<file path="src/rtl/sysid_checker_pkg.sv">
// Shared constants for the system-ID checker: state encoding, word addresses
// and the wait-counter width.
package sysid_checker_pkg;

  typedef enum logic [1:0] {
    S_IDLE  = 2'd0,
    S_RD_ID = 2'd1,
    S_RD_TS = 2'd2,
    S_FIN   = 2'd3
  } state_e;

  localparam logic ADDR_ID = 1'b0;
  localparam logic ADDR_TS = 1'b1;
  localparam int   CNT_W   = 16;

endpackage

</file>
<file path="src/rtl/sysid_checker_timer.sv">
// Wait-request watchdog: counts stalled cycles of the current read and flags
// the cycle in which the count would reach the limit.
module sysid_checker_timer
  import sysid_checker_pkg::*;
(
  input  logic             clk,
  input  logic             reset_n,
  input  logic             clear,
  input  logic             enable,
  input  logic [CNT_W-1:0] limit,
  output logic             expired
);

  logic [CNT_W-1:0] cnt_q, cnt_d;

  always_comb begin
    cnt_d = cnt_q;
    if (clear)       cnt_d = '0;
    else if (enable) cnt_d = cnt_q + CNT_W'(1);
  end

  always_ff @(posedge clk or negedge reset_n) begin
    if (!reset_n) cnt_q <= '0;
    else          cnt_q <= cnt_d;
  end

  // Fires on the stalled cycle whose count hits the limit, so the FSM aborts on that edge.
  assign expired = enable && !clear && ((cnt_q + CNT_W'(1)) == limit);

endmodule

</file>
<file path="config.mk">
export PLATFORM = asap7
export DESIGN_NAME = sysid_checker_timer
export DESIGN_NICKNAME = d
export VERILOG_FILES = /design/src/rtl/sysid_checker_pkg.sv /design/src/rtl/sysid_checker_timer.sv
export SDC_FILE = /design/constraint.sdc
export NUM_CORES = 1
export LEC_CHECK = 0
export BUFFER_PORTS_ARGS = -buffer_cell BUFx2_ASAP7_75t_R
export CAP_MARGIN = 5
export CELL_PAD_IN_SITES_DETAIL_PLACEMENT = 2
export CELL_PAD_IN_SITES_GLOBAL_PLACEMENT = 2
export CORE_MARGIN = 3
export CORE_UTILIZATION = 25
export CORNER = WC
export CTS_CLUSTER_SIZE = 12
export DETAILED_ROUTE_END_ITERATION = 10
export HOLD_SLACK_MARGIN = 6.0
export PLACE_DENSITY = 0.56
export SYNTH_ARGS = -nofsm -noshare
export SYNTH_HDL_FRONTEND = slang
export SYNTH_SLANG_ARGS = --single-unit
</file>
<file path="constraint.sdc">
# times in ps, capacitances in fF
create_clock -name clk -period 1701 [get_ports clk]
set_clock_uncertainty 15 [all_clocks]
set_input_delay 170.1 -clock clk [delete_from_list [all_inputs] [get_ports clk]]
set_output_delay 170.1 -clock clk [all_outputs]
set_load 5 [all_outputs]
</file>
### After elaboration in Yosys (flattened, before gate mapping)

Index checks and enable logic that the tools add are counted.

| operators by class | value |
|---|---|
| add/sub/neg operators | 1 |
| eq/ne operators | 1 |
| muxes and demuxes | 2 |
| reductions and logical operators | 4 |

Operators with widths:

| cell | number |
|---|---|
| $mux 16 | 2 |
| $add 16x1->16 const B | 1 |
| $eq 16x16->1 | 1 |
| $logic_and 1x1->1 | 2 |
| $reduce_bool 2->1 | 1 |
| $logic_not 1->1 | 1 |

| storage, ports and cells | value |
|---|---|
| flip-flop bits (word level) | 16 |
| output and inout port bits | 1 |
| input port bits | 20 |
| word-level logic and storage cells | 9 |

### Longest topological paths before layout

Gate-level depths: netlist (run 1).

| logic depth | value |
|---|---|
| depth after elaboration | 3 |
| mapped depth | 7 |
| gate-level depth less buffers | 6 |

### Worst setup path after synthesis (run 1)

OpenSTA, ideal clock, no wires.

| timing | value |
|---|---|
| kind | flip-flop to output port |
| start | reg cnt_q[0] |
| end | out expired |
| setup slack | 987.1 ps |
| arrival | 528.8 ps |
| data required time | 1515.9 ps |
| stages on the path, launching flop included | 8 |
| buffers on the path | 1 |
| path through | DFFASRHQNx1 -> BUFx6f -> OR4x2 -> OR4x1 -> OR3x1 -> XNOR2x2 -> AND3x1 -> AND5x1 |

| on the way | value |
|---|---|
| word-level cells in the longest chain between the ends | 3 |

RTL lines:

| item | RTL line | source |
|---|---|---|
| from (decl) | sysid_checker_timer.sv:14 | `logic [CNT_W-1:0] cnt_q, cnt_d;` |
| from (signal assigned) | sysid_checker_timer.sv:24 | `else cnt_q <= cnt_d;` |
| $add 16x1->16 | sysid_checker_timer.sv:28 | `assign expired = enable && !clear && ((cnt_q + CNT_W'(1)) == limit);` |
| $eq 16x16->1 | sysid_checker_timer.sv:28 |  |
| $logic_and 1x1->1 | sysid_checker_timer.sv:28 |  |
| to (decl) | sysid_checker_timer.sv:11 | `output logic expired` |

No other way between the ends.

### Worst setup path after layout (run 1)

Same ends and word-level chain as after synthesis.

==> results.rst, run 1 <==
.. list-table::
   :header-rows: 1

   * - Metric
     - Value
   * - Outcome
     - complete, no violations
   * - Leftover overflow at the end of global routing
     - 0
   * - Maximum number of pins on one net before global-route repair
     - 18
   * - Placed instance area
     - 21.71 um2
   * - Adder-cell share of the synthesized area
     - 0%
   * - Setup total negative slack
     - 0 ps
   * - Average vias per placed instance
     - 5.661
   * - CTS sink count
     - 16
   * - Maximum level of the CTS H-tree
     - 1
   * - Cts bufs inserted
     - 3
   * - Design Power
     - 0.01453 mW
   * - Slew Limit Fails
     - 0
   * - Critical Setup Path Class
     - reg -> out
   * - Post-route DRC violation count
     - 0
   * - Total routed wirelength
     - 435 um
   * - Worst VDD drop
     - 0.0001427 V
   * - Clock tree root driver cell
     - BUFx2
   * - Floorplan die area
     - 212.2 um2
   * - Number of filler cells placed in the layout
     - 386
   * - Cell area after layout
     - 22.10 um2
   * - Biggest registers after layout
     - cnt_q (16)
   * - Std cell rows
     - 30
   * - Via count
     - 1268
   * - Total routed wire length on the M2 layer
     - 175 um
   * - Post-route clock period utilization
     - 49.78%
   * - Endpoint type of the worst setup path
     - output pin
   * - Synthesized instance count
     - 131
   * - Cell Area, Synth
     - 18.36 um2
   * - Worst Setup Slack post-DPL
     - 930.9 ps
   * - Die width
     - 14.57 um
   * - Slew of the pin with the lowest slew margin
     - 195.4 ps
   * - Final setup viols
     - 0
   * - Static leakage
     - 216.9 nW
   * - Number of global-route vias before repair
     - 1315
   * - M4 routed wirelength
     - 30 um
   * - Max Cap Viol
     - 0
   * - Post-cts resize count
     - 0
   * - Vertical die dimension
     - 14.57 um
   * - Worst-path cell with the longest stage delay
     - DFFASRHQNx1
   * - Fraction of layout instances using a drive strength above 1
     - 39.63%
   * - Remaining max-slew budget at the tightest pin
     - 38.94%
   * - Count of placed standard cells in the final layout, fillers left out
     - 224
   * - Combinational family with the most area after synthesis
     - simple AND/OR/NAND/NOR gates
   * - RSZ-0062 raised after global routing
     - false
   * - CTS Hold Bufs
     - 0
   * - Placeable core region
     - 69.11 um2
   * - Top-level I/O count
     - 21
   * - Setup Fix Bufs, Post-CTS
     - 0
   * - Average cell area after synthesis
     - 0.1401 um2
   * - Total routing usage reported by global routing
     - 2.572%
   * - Post-synthesis xor/xnor area fraction
     - 22.80%
   * - Sum of net half-perimeters after detailed placement
     - 349.2 um
   * - Initial Utilization
     - 26.56%
   * - Highest net fanout along the worst path
     - 8
   * - Post-synthesis sequential element count
     - 16
   * - Max reg flops
     - 16
   * - Worst skew pair latency
     - 66 ps
   * - Element type at the critical path start
     - register
   * - Post-synthesis sequential area ratio
     - 33.04%
   * - Bufs on Longest Clock Path
     - 2
   * - M3 WL post-DR
     - 205 um
   * - Library cells used by synthesis
     - 26
   * - Yosys warning total
     - 1
   * - Clock slew seen by the registers of the worst setup and hold paths
     - 46 ps
   * - Final critical delay including setup and external delays
     - 846.8 ps
   * - Arrival time reported for the critical path endpoint
     - 662 ps
   * - Power density over the cells
     - 657.5 nW/um2
   * - Antenna cells
     - 0
   * - CP max stage delay
     - 145 ps
   * - Residual antenna-violating net count after detailed routing
     - 0
   * - Type of the worst min-delay path
     - in -> async
   * - Post-Place Cells
     - 220
   * - Setup ws final
     - 854.2 ps
   * - Simple logic cell fraction of the synthesized area
     - 27.56%
   * - Final Wtd Congestion
     - 0.4968
   * - Critical path, cell by cell
     - OR4x2, OR4x1, OR3x1, XNOR2x2, AND3x1, AND5x1, BUFx2
   * - Signed area change from the synthesized netlist to the final layout
     - 20.41%
   * - Register name with the most flops
     - cnt_q
   * - Global-route wire length before repair
     - 691 um
   * - Compound-gate portion of the synthesized area
     - 11.68%
   * - Number of iterations in the first detailed-routing pass
     - 2
   * - Most used cells in the layout excluding fill and tap cells
     - BUFx2, DFFASRHQNx1, TIEHIx1, AND3x1, XNOR2x2
   * - Number of violations reported at the end of detailed-routing iteration 0
     - 15
   * - Required time of the worst setup path
     - 1516 ps
   * - Wirelength per Cell
     - 1.942 um
   * - NumNets Final
     - 185
   * - TritonCTS clock tree
     - built
   * - Most common library cell in the layout ignoring fill and taps
     - BUFx2
   * - Final Hold Viols
     - 0
   * - Highest Clock Rate
     - 1181 MHz
   * - Count of buffers from port buffering
     - 20
final timing paths:
| check | from | end | slack, ps | cells past startpoint |
|---|---|---|---|---|
| worst min-delay path | reset_n | cnt_q[5] | 94 | 1 |
| worst min register to register | cnt_q[10] | cnt_q[10] | 102 | 2 |
| min in group clk | cnt_q[10] | cnt_q[10] | 102 | 2 |
| worst max-delay path | cnt_q[0] | expired | 854 | 7 |
| max in group asynchronous | reset_n | cnt_q[13] | 1543 | 1 |
| worst max register to register | cnt_q[0] | cnt_q[15] | 1106 | 6 |
layer usage:
layer	global-route usage [%]	part of all wire (%)	vias up
M1	-	-	497
M2	5.177	40	712
M3	4.956	47	40
M4	1.352	6.9	19
M5	1.072	5.7	0
M6	0	0	0
M7	0	0	-
logic make-up (layout without fill, tap and decap cells):
group,count (synthesis),after routing
AND/OR/NAND/NOR,54,54
AO/OA/AOI/OAI,20,20
XOR/XNOR,26,26
other,1,16
buffers and inverters,14,32
flip-flops,16,16
layout make-up:
| type | instances | area [um2] | share of cell area [%] |
|---|---|---|---|
| Tie cell | 16 | 0.6998 | 3.166 |
| Inverter | 8 | 0.3499 | 1.583 |
| Multi-Input combinational cell | 100 | 11.39 | 51.52 |
| Clock buffer | 4 | 0.3937 | 1.781 |
| Tap cell | 60 | 1.750 | 7.916 |
| Sequential cell | 16 | 6.065 | 27.44 |
| Timing Repair Buffer | 20 | 1.458 | 6.596 |
synthesized netlist by cell type:
master	instances	share of area (%)
AND2x2	4	1.9
AND2x4	1	0.79
AND3x1	13	6.2
AND4x1	1	0.56
AND5x1	2	1.3
AO21x1	5	2.4
BUFx2	5	2.0
BUFx6f	1	0.79
DFFASRHQNx1	16	33
INVx1	8	1.9
NAND2x1	8	3.8
NOR2x1	3	1.4
NOR3x1	1	0.87
OA211x2	2	1.3
OA21x2	5	2.8
OAI21x1	7	4.4
OAI22x1	1	0.79
OR2x2	3	1.4
OR3x1	11	5.2
OR4x1	5	2.8
OR4x2	1	0.64
OR5x1	1	0.64
TIEHIx1	1	0.24
XNOR2x1	1	0.95
XNOR2x2	13	11
XOR2x2	12	10
stage by stage:
step | util (%) | hold slack, ps
6_report | 31.98 | 93.87
5_1_grt | 31.98 | 91.14
4_1_cts | 31.98 | 93.34
3_5_place_dp | 31.41 | 102.5
3_3_place_gp | 31.41 | 100.3
2_1_floorplan | - | 94.10
worst max-delay path, delay by kind of cell (launching register included):
kind	cells	cell delay (ps)
buffers and inverters	1	44
flip-flops	1	145
AND/OR/NAND/NOR	5	354
XOR/XNOR	1	50
power breakdown:
part           switching, mW  internal (mW)
sequential          0.000264        0.00495
clock                0.00285        0.00296
combinational        0.00153        0.00177
total                0.00464        0.00968
Note: power is estimated with default switching activity, not from simulation.
==> run 2, diff against run 1 <==
==> constraint.sdc (replaced) <==
# times in ps, capacitances in fF
create_clock -name clk -period 840 [get_ports clk]
set_clock_uncertainty 15 [all_clocks]
set_input_delay 84 -clock clk [delete_from_list [all_inputs] [get_ports clk]]
set_output_delay 84 -clock clk [all_outputs]
set_load 5 [all_outputs]
==> results.rst, run 2 (synthesized netlist as in run 1, its figures left out) <==
.. list-table::
   :header-rows: 1

   * - Metric
     - Value
   * - RSZ-0062 raised after global routing
     - false
   * - Sum of net half-perimeters after detailed placement
     - 349.2 um (unchanged)
   * - Slew of the pin with the lowest slew margin
     - 194.1 ps (-1.257 ps)
   * - Floorplan die area
     - 212.2 um2 (unchanged)
   * - Total routing usage reported by global routing
     - 2.572% (unchanged)
   * - Highest net fanout along the worst path
     - 8 (unchanged)
   * - Average vias per placed instance
     - 5.627 (-0.60%)
   * - Leftover overflow at the end of global routing
     - 0 (unchanged)
   * - Maximum level of the CTS H-tree
     - 1 (unchanged)
   * - CTS sink count
     - 16 (unchanged)
   * - Post-route DRC violation count
     - 0 (unchanged)
   * - Cts bufs inserted
     - 3 (unchanged)
   * - Remaining max-slew budget at the tightest pin
     - 39.33% (+0.39 points)
   * - Number of violations reported at the end of detailed-routing iteration 0
     - 15 (unchanged)
   * - Required time of the worst setup path
     - 741 ps (-775 ps)
   * - Element type at the critical path start
     - register
   * - NumNets Final
     - 186 (+0.54%)
   * - Relative contribution of combinational cells to total power
     - 23.7% (-0.3 points)
   * - Number of global-route vias before repair
     - 1315 (unchanged)
   * - Post-cts resize count
     - 0 (unchanged)
   * - Type of the worst min-delay path
     - in -> async
   * - Vertical die dimension
     - 14.57 um (unchanged)
   * - Wirelength per Cell
     - 1.938 um (-0.22%)
   * - Setup total negative slack
     - 0 ps (unchanged)
   * - Static leakage
     - 217.9 nW (+0.43%)
   * - Antenna cells
     - 0 (unchanged)
   * - Clock slew seen by the registers of the worst setup and hold paths
     - 46 ps (about the same)
   * - Outcome
     - complete, no violations
   * - Fraction of layout instances using a drive strength above 1
     - 40.00% (+0.37 points)
   * - Residual antenna-violating net count after detailed routing
     - 0 (unchanged)
   * - Arrival time reported for the critical path endpoint
     - 662 ps (about the same)
   * - TritonCTS clock tree
     - built
   * - Biggest registers after layout
     - cnt_q (16)
   * - Int Power
     - 0.01964 mW (+100%)
   * - Post-route clock period utilization
     - 90.58%
   * - Clock tree root driver cell
     - BUFx2
   * - Maximum number of pins on one net before global-route repair
     - 18 (unchanged)
   * - Final Hold Viols
     - 0 (unchanged)
   * - Max reg flops
     - 16 (unchanged)
   * - Endpoint type of the worst setup path
     - output pin
   * - Switch Pwr
     - 0.009393 mW (+100%)
   * - Initial Utilization
     - 26.56% (unchanged)
   * - Die width
     - 14.57 um (unchanged)
   * - Worst hold slack
     - 30.45 ps (-63.42 ps)
   * - Final critical delay including setup and external delays
     - 760.9 ps
   * - Highest Clock Rate
     - 1314 MHz
   * - Bufs on Longest Clock Path
     - 2 (unchanged)
   * - Number of iterations in the first detailed-routing pass
     - 2 (unchanged)
   * - Worst VDD drop
     - 0.0002879 V (+100%)
   * - Via count
     - 1266 (-0.16%)
   * - Max Cap Viol
     - 0 (unchanged)
   * - Placeable core region
     - 69.11 um2 (unchanged)
   * - Register name with the most flops
     - cnt_q
   * - Switch share
     - 32.11% (+0.19 points)
   * - Count of buffers from port buffering
     - 20 (unchanged)
   * - Most common library cell in the layout ignoring fill and taps
     - BUFx2
   * - Signed area change from the synthesized netlist to the final layout
     - 20.81%
   * - Global-route wire length before repair
     - 691 um (unchanged)
   * - Slew Limit Fails
     - 0 (unchanged)
   * - Final setup viols
     - 0 (unchanged)
   * - Most used cells in the layout excluding fill and tap cells
     - BUFx2, DFFASRHQNx1, TIEHIx1, AND3x1, XNOR2x2
   * - Final Wtd Congestion
     - 0.4968 (unchanged)
   * - Top-level I/O count
     - 21 (unchanged)
   * - Critical Setup Path Class
     - reg -> out
   * - Flop pwr share
     - 36.2% (+0.2 points)
   * - Power density over the cells
     - 1319 nW/um2 (+100%)
   * - Total routed wirelength
     - 436 um (+0.23%)
   * - Clock power share
     - 40.2% (+0.2 points)
   * - Worst skew pair latency
     - 66 ps (about the same)
   * - Std cell rows
     - 30 (unchanged)
## run 2: cell types whose count changed in the layout (fill, tap and decap cells not counted)
cell | before | now
BUFx2 | 23 | 24
## run 2: through the flow
stage / worst slack, ps / utilization [%] / cells / power, mW / area (um2)
after global placement: 166.5 / 31.41 / 220 / 0.01775 / 21.71
after CTS: 70.38 / 31.98 / 224 / 0.02989 / 22.10
after detailed placement: 156.0 / 31.41 / 220 / 0.01783 / 21.71
after floorplan: 212.2 / - / 146 / 0.01598 / 19.01
final: 79.14 / 32.09 / 225 / 0.02925 / 22.18
after global routing: 54.57 / 32.09 / 225 / 0.03084 / 22.18
## run 2: worst paths after layout
kind	from	to	slack, ps	cells after the start
hold reg to reg	cnt_q[10]	cnt_q[10]	102	2
hold / removal	reset_n	cnt_q[5]	30	2
setup / recovery	cnt_q[0]	expired	79	7
min in group clk	enable	cnt_q[10]	56	3
setup reg to reg	cnt_q[0]	cnt_q[15]	245	6
max in group asynchronous	reset_n	cnt_q[13]	744	2
## run 2: worst max-delay path, stage by stage, from the launching register on
cell and delay [ps]:
DFFASRHQNx1 145, OR4x2 103, OR4x1 91, OR3x1 71
XNOR2x2 50, AND3x1 34, AND5x1 55, BUFx2 44
## run 2: final cells by class
type / instances / area, um2
Clock buffer: 4 / 0.3937
Inverter: 8 / 0.3499
Timing Repair Buffer: 21 / 1.531
Tie cell: 16 / 0.6998
Sequential cell: 16 / 6.065
Multi-Input combinational cell: 100 / 11.39
Tap cell: 60 / 1.750
Fill cell: 389 / 46.93
## run 2: power groups by stage
stage / clock, mW / combinational (mW) / sequential [mW]
5_1_grt: 0.0129 / 0.00732 / 0.0106
2_1_floorplan: 0 / 0.00537 / 0.0106
6_report: 0.0118 / 0.00693 / 0.0106
3_5_place_dp: 0 / 0.00691 / 0.0109
4_1_cts: 0.0124 / 0.00693 / 0.0106
3_3_place_gp: 0 / 0.00688 / 0.0109
## run 2: repair_timing
item	in CTS	in global routing
hold buffers	0	1
setup endpoints to repair	0	0
hold endpoints to repair	0	2
setup buffers	0	0
## run 2: metal layers
layer	vias up	global-route usage, %	wire length (um)	part of all wire (%)
M1	499	-	-	-
M2	708	5.177	176	40
M3	40	4.956	205	47
M4	19	1.352	29	6.7
M5	0	1.072	25	5.7
M6	0	0	0	0
M7	-	0	0	0
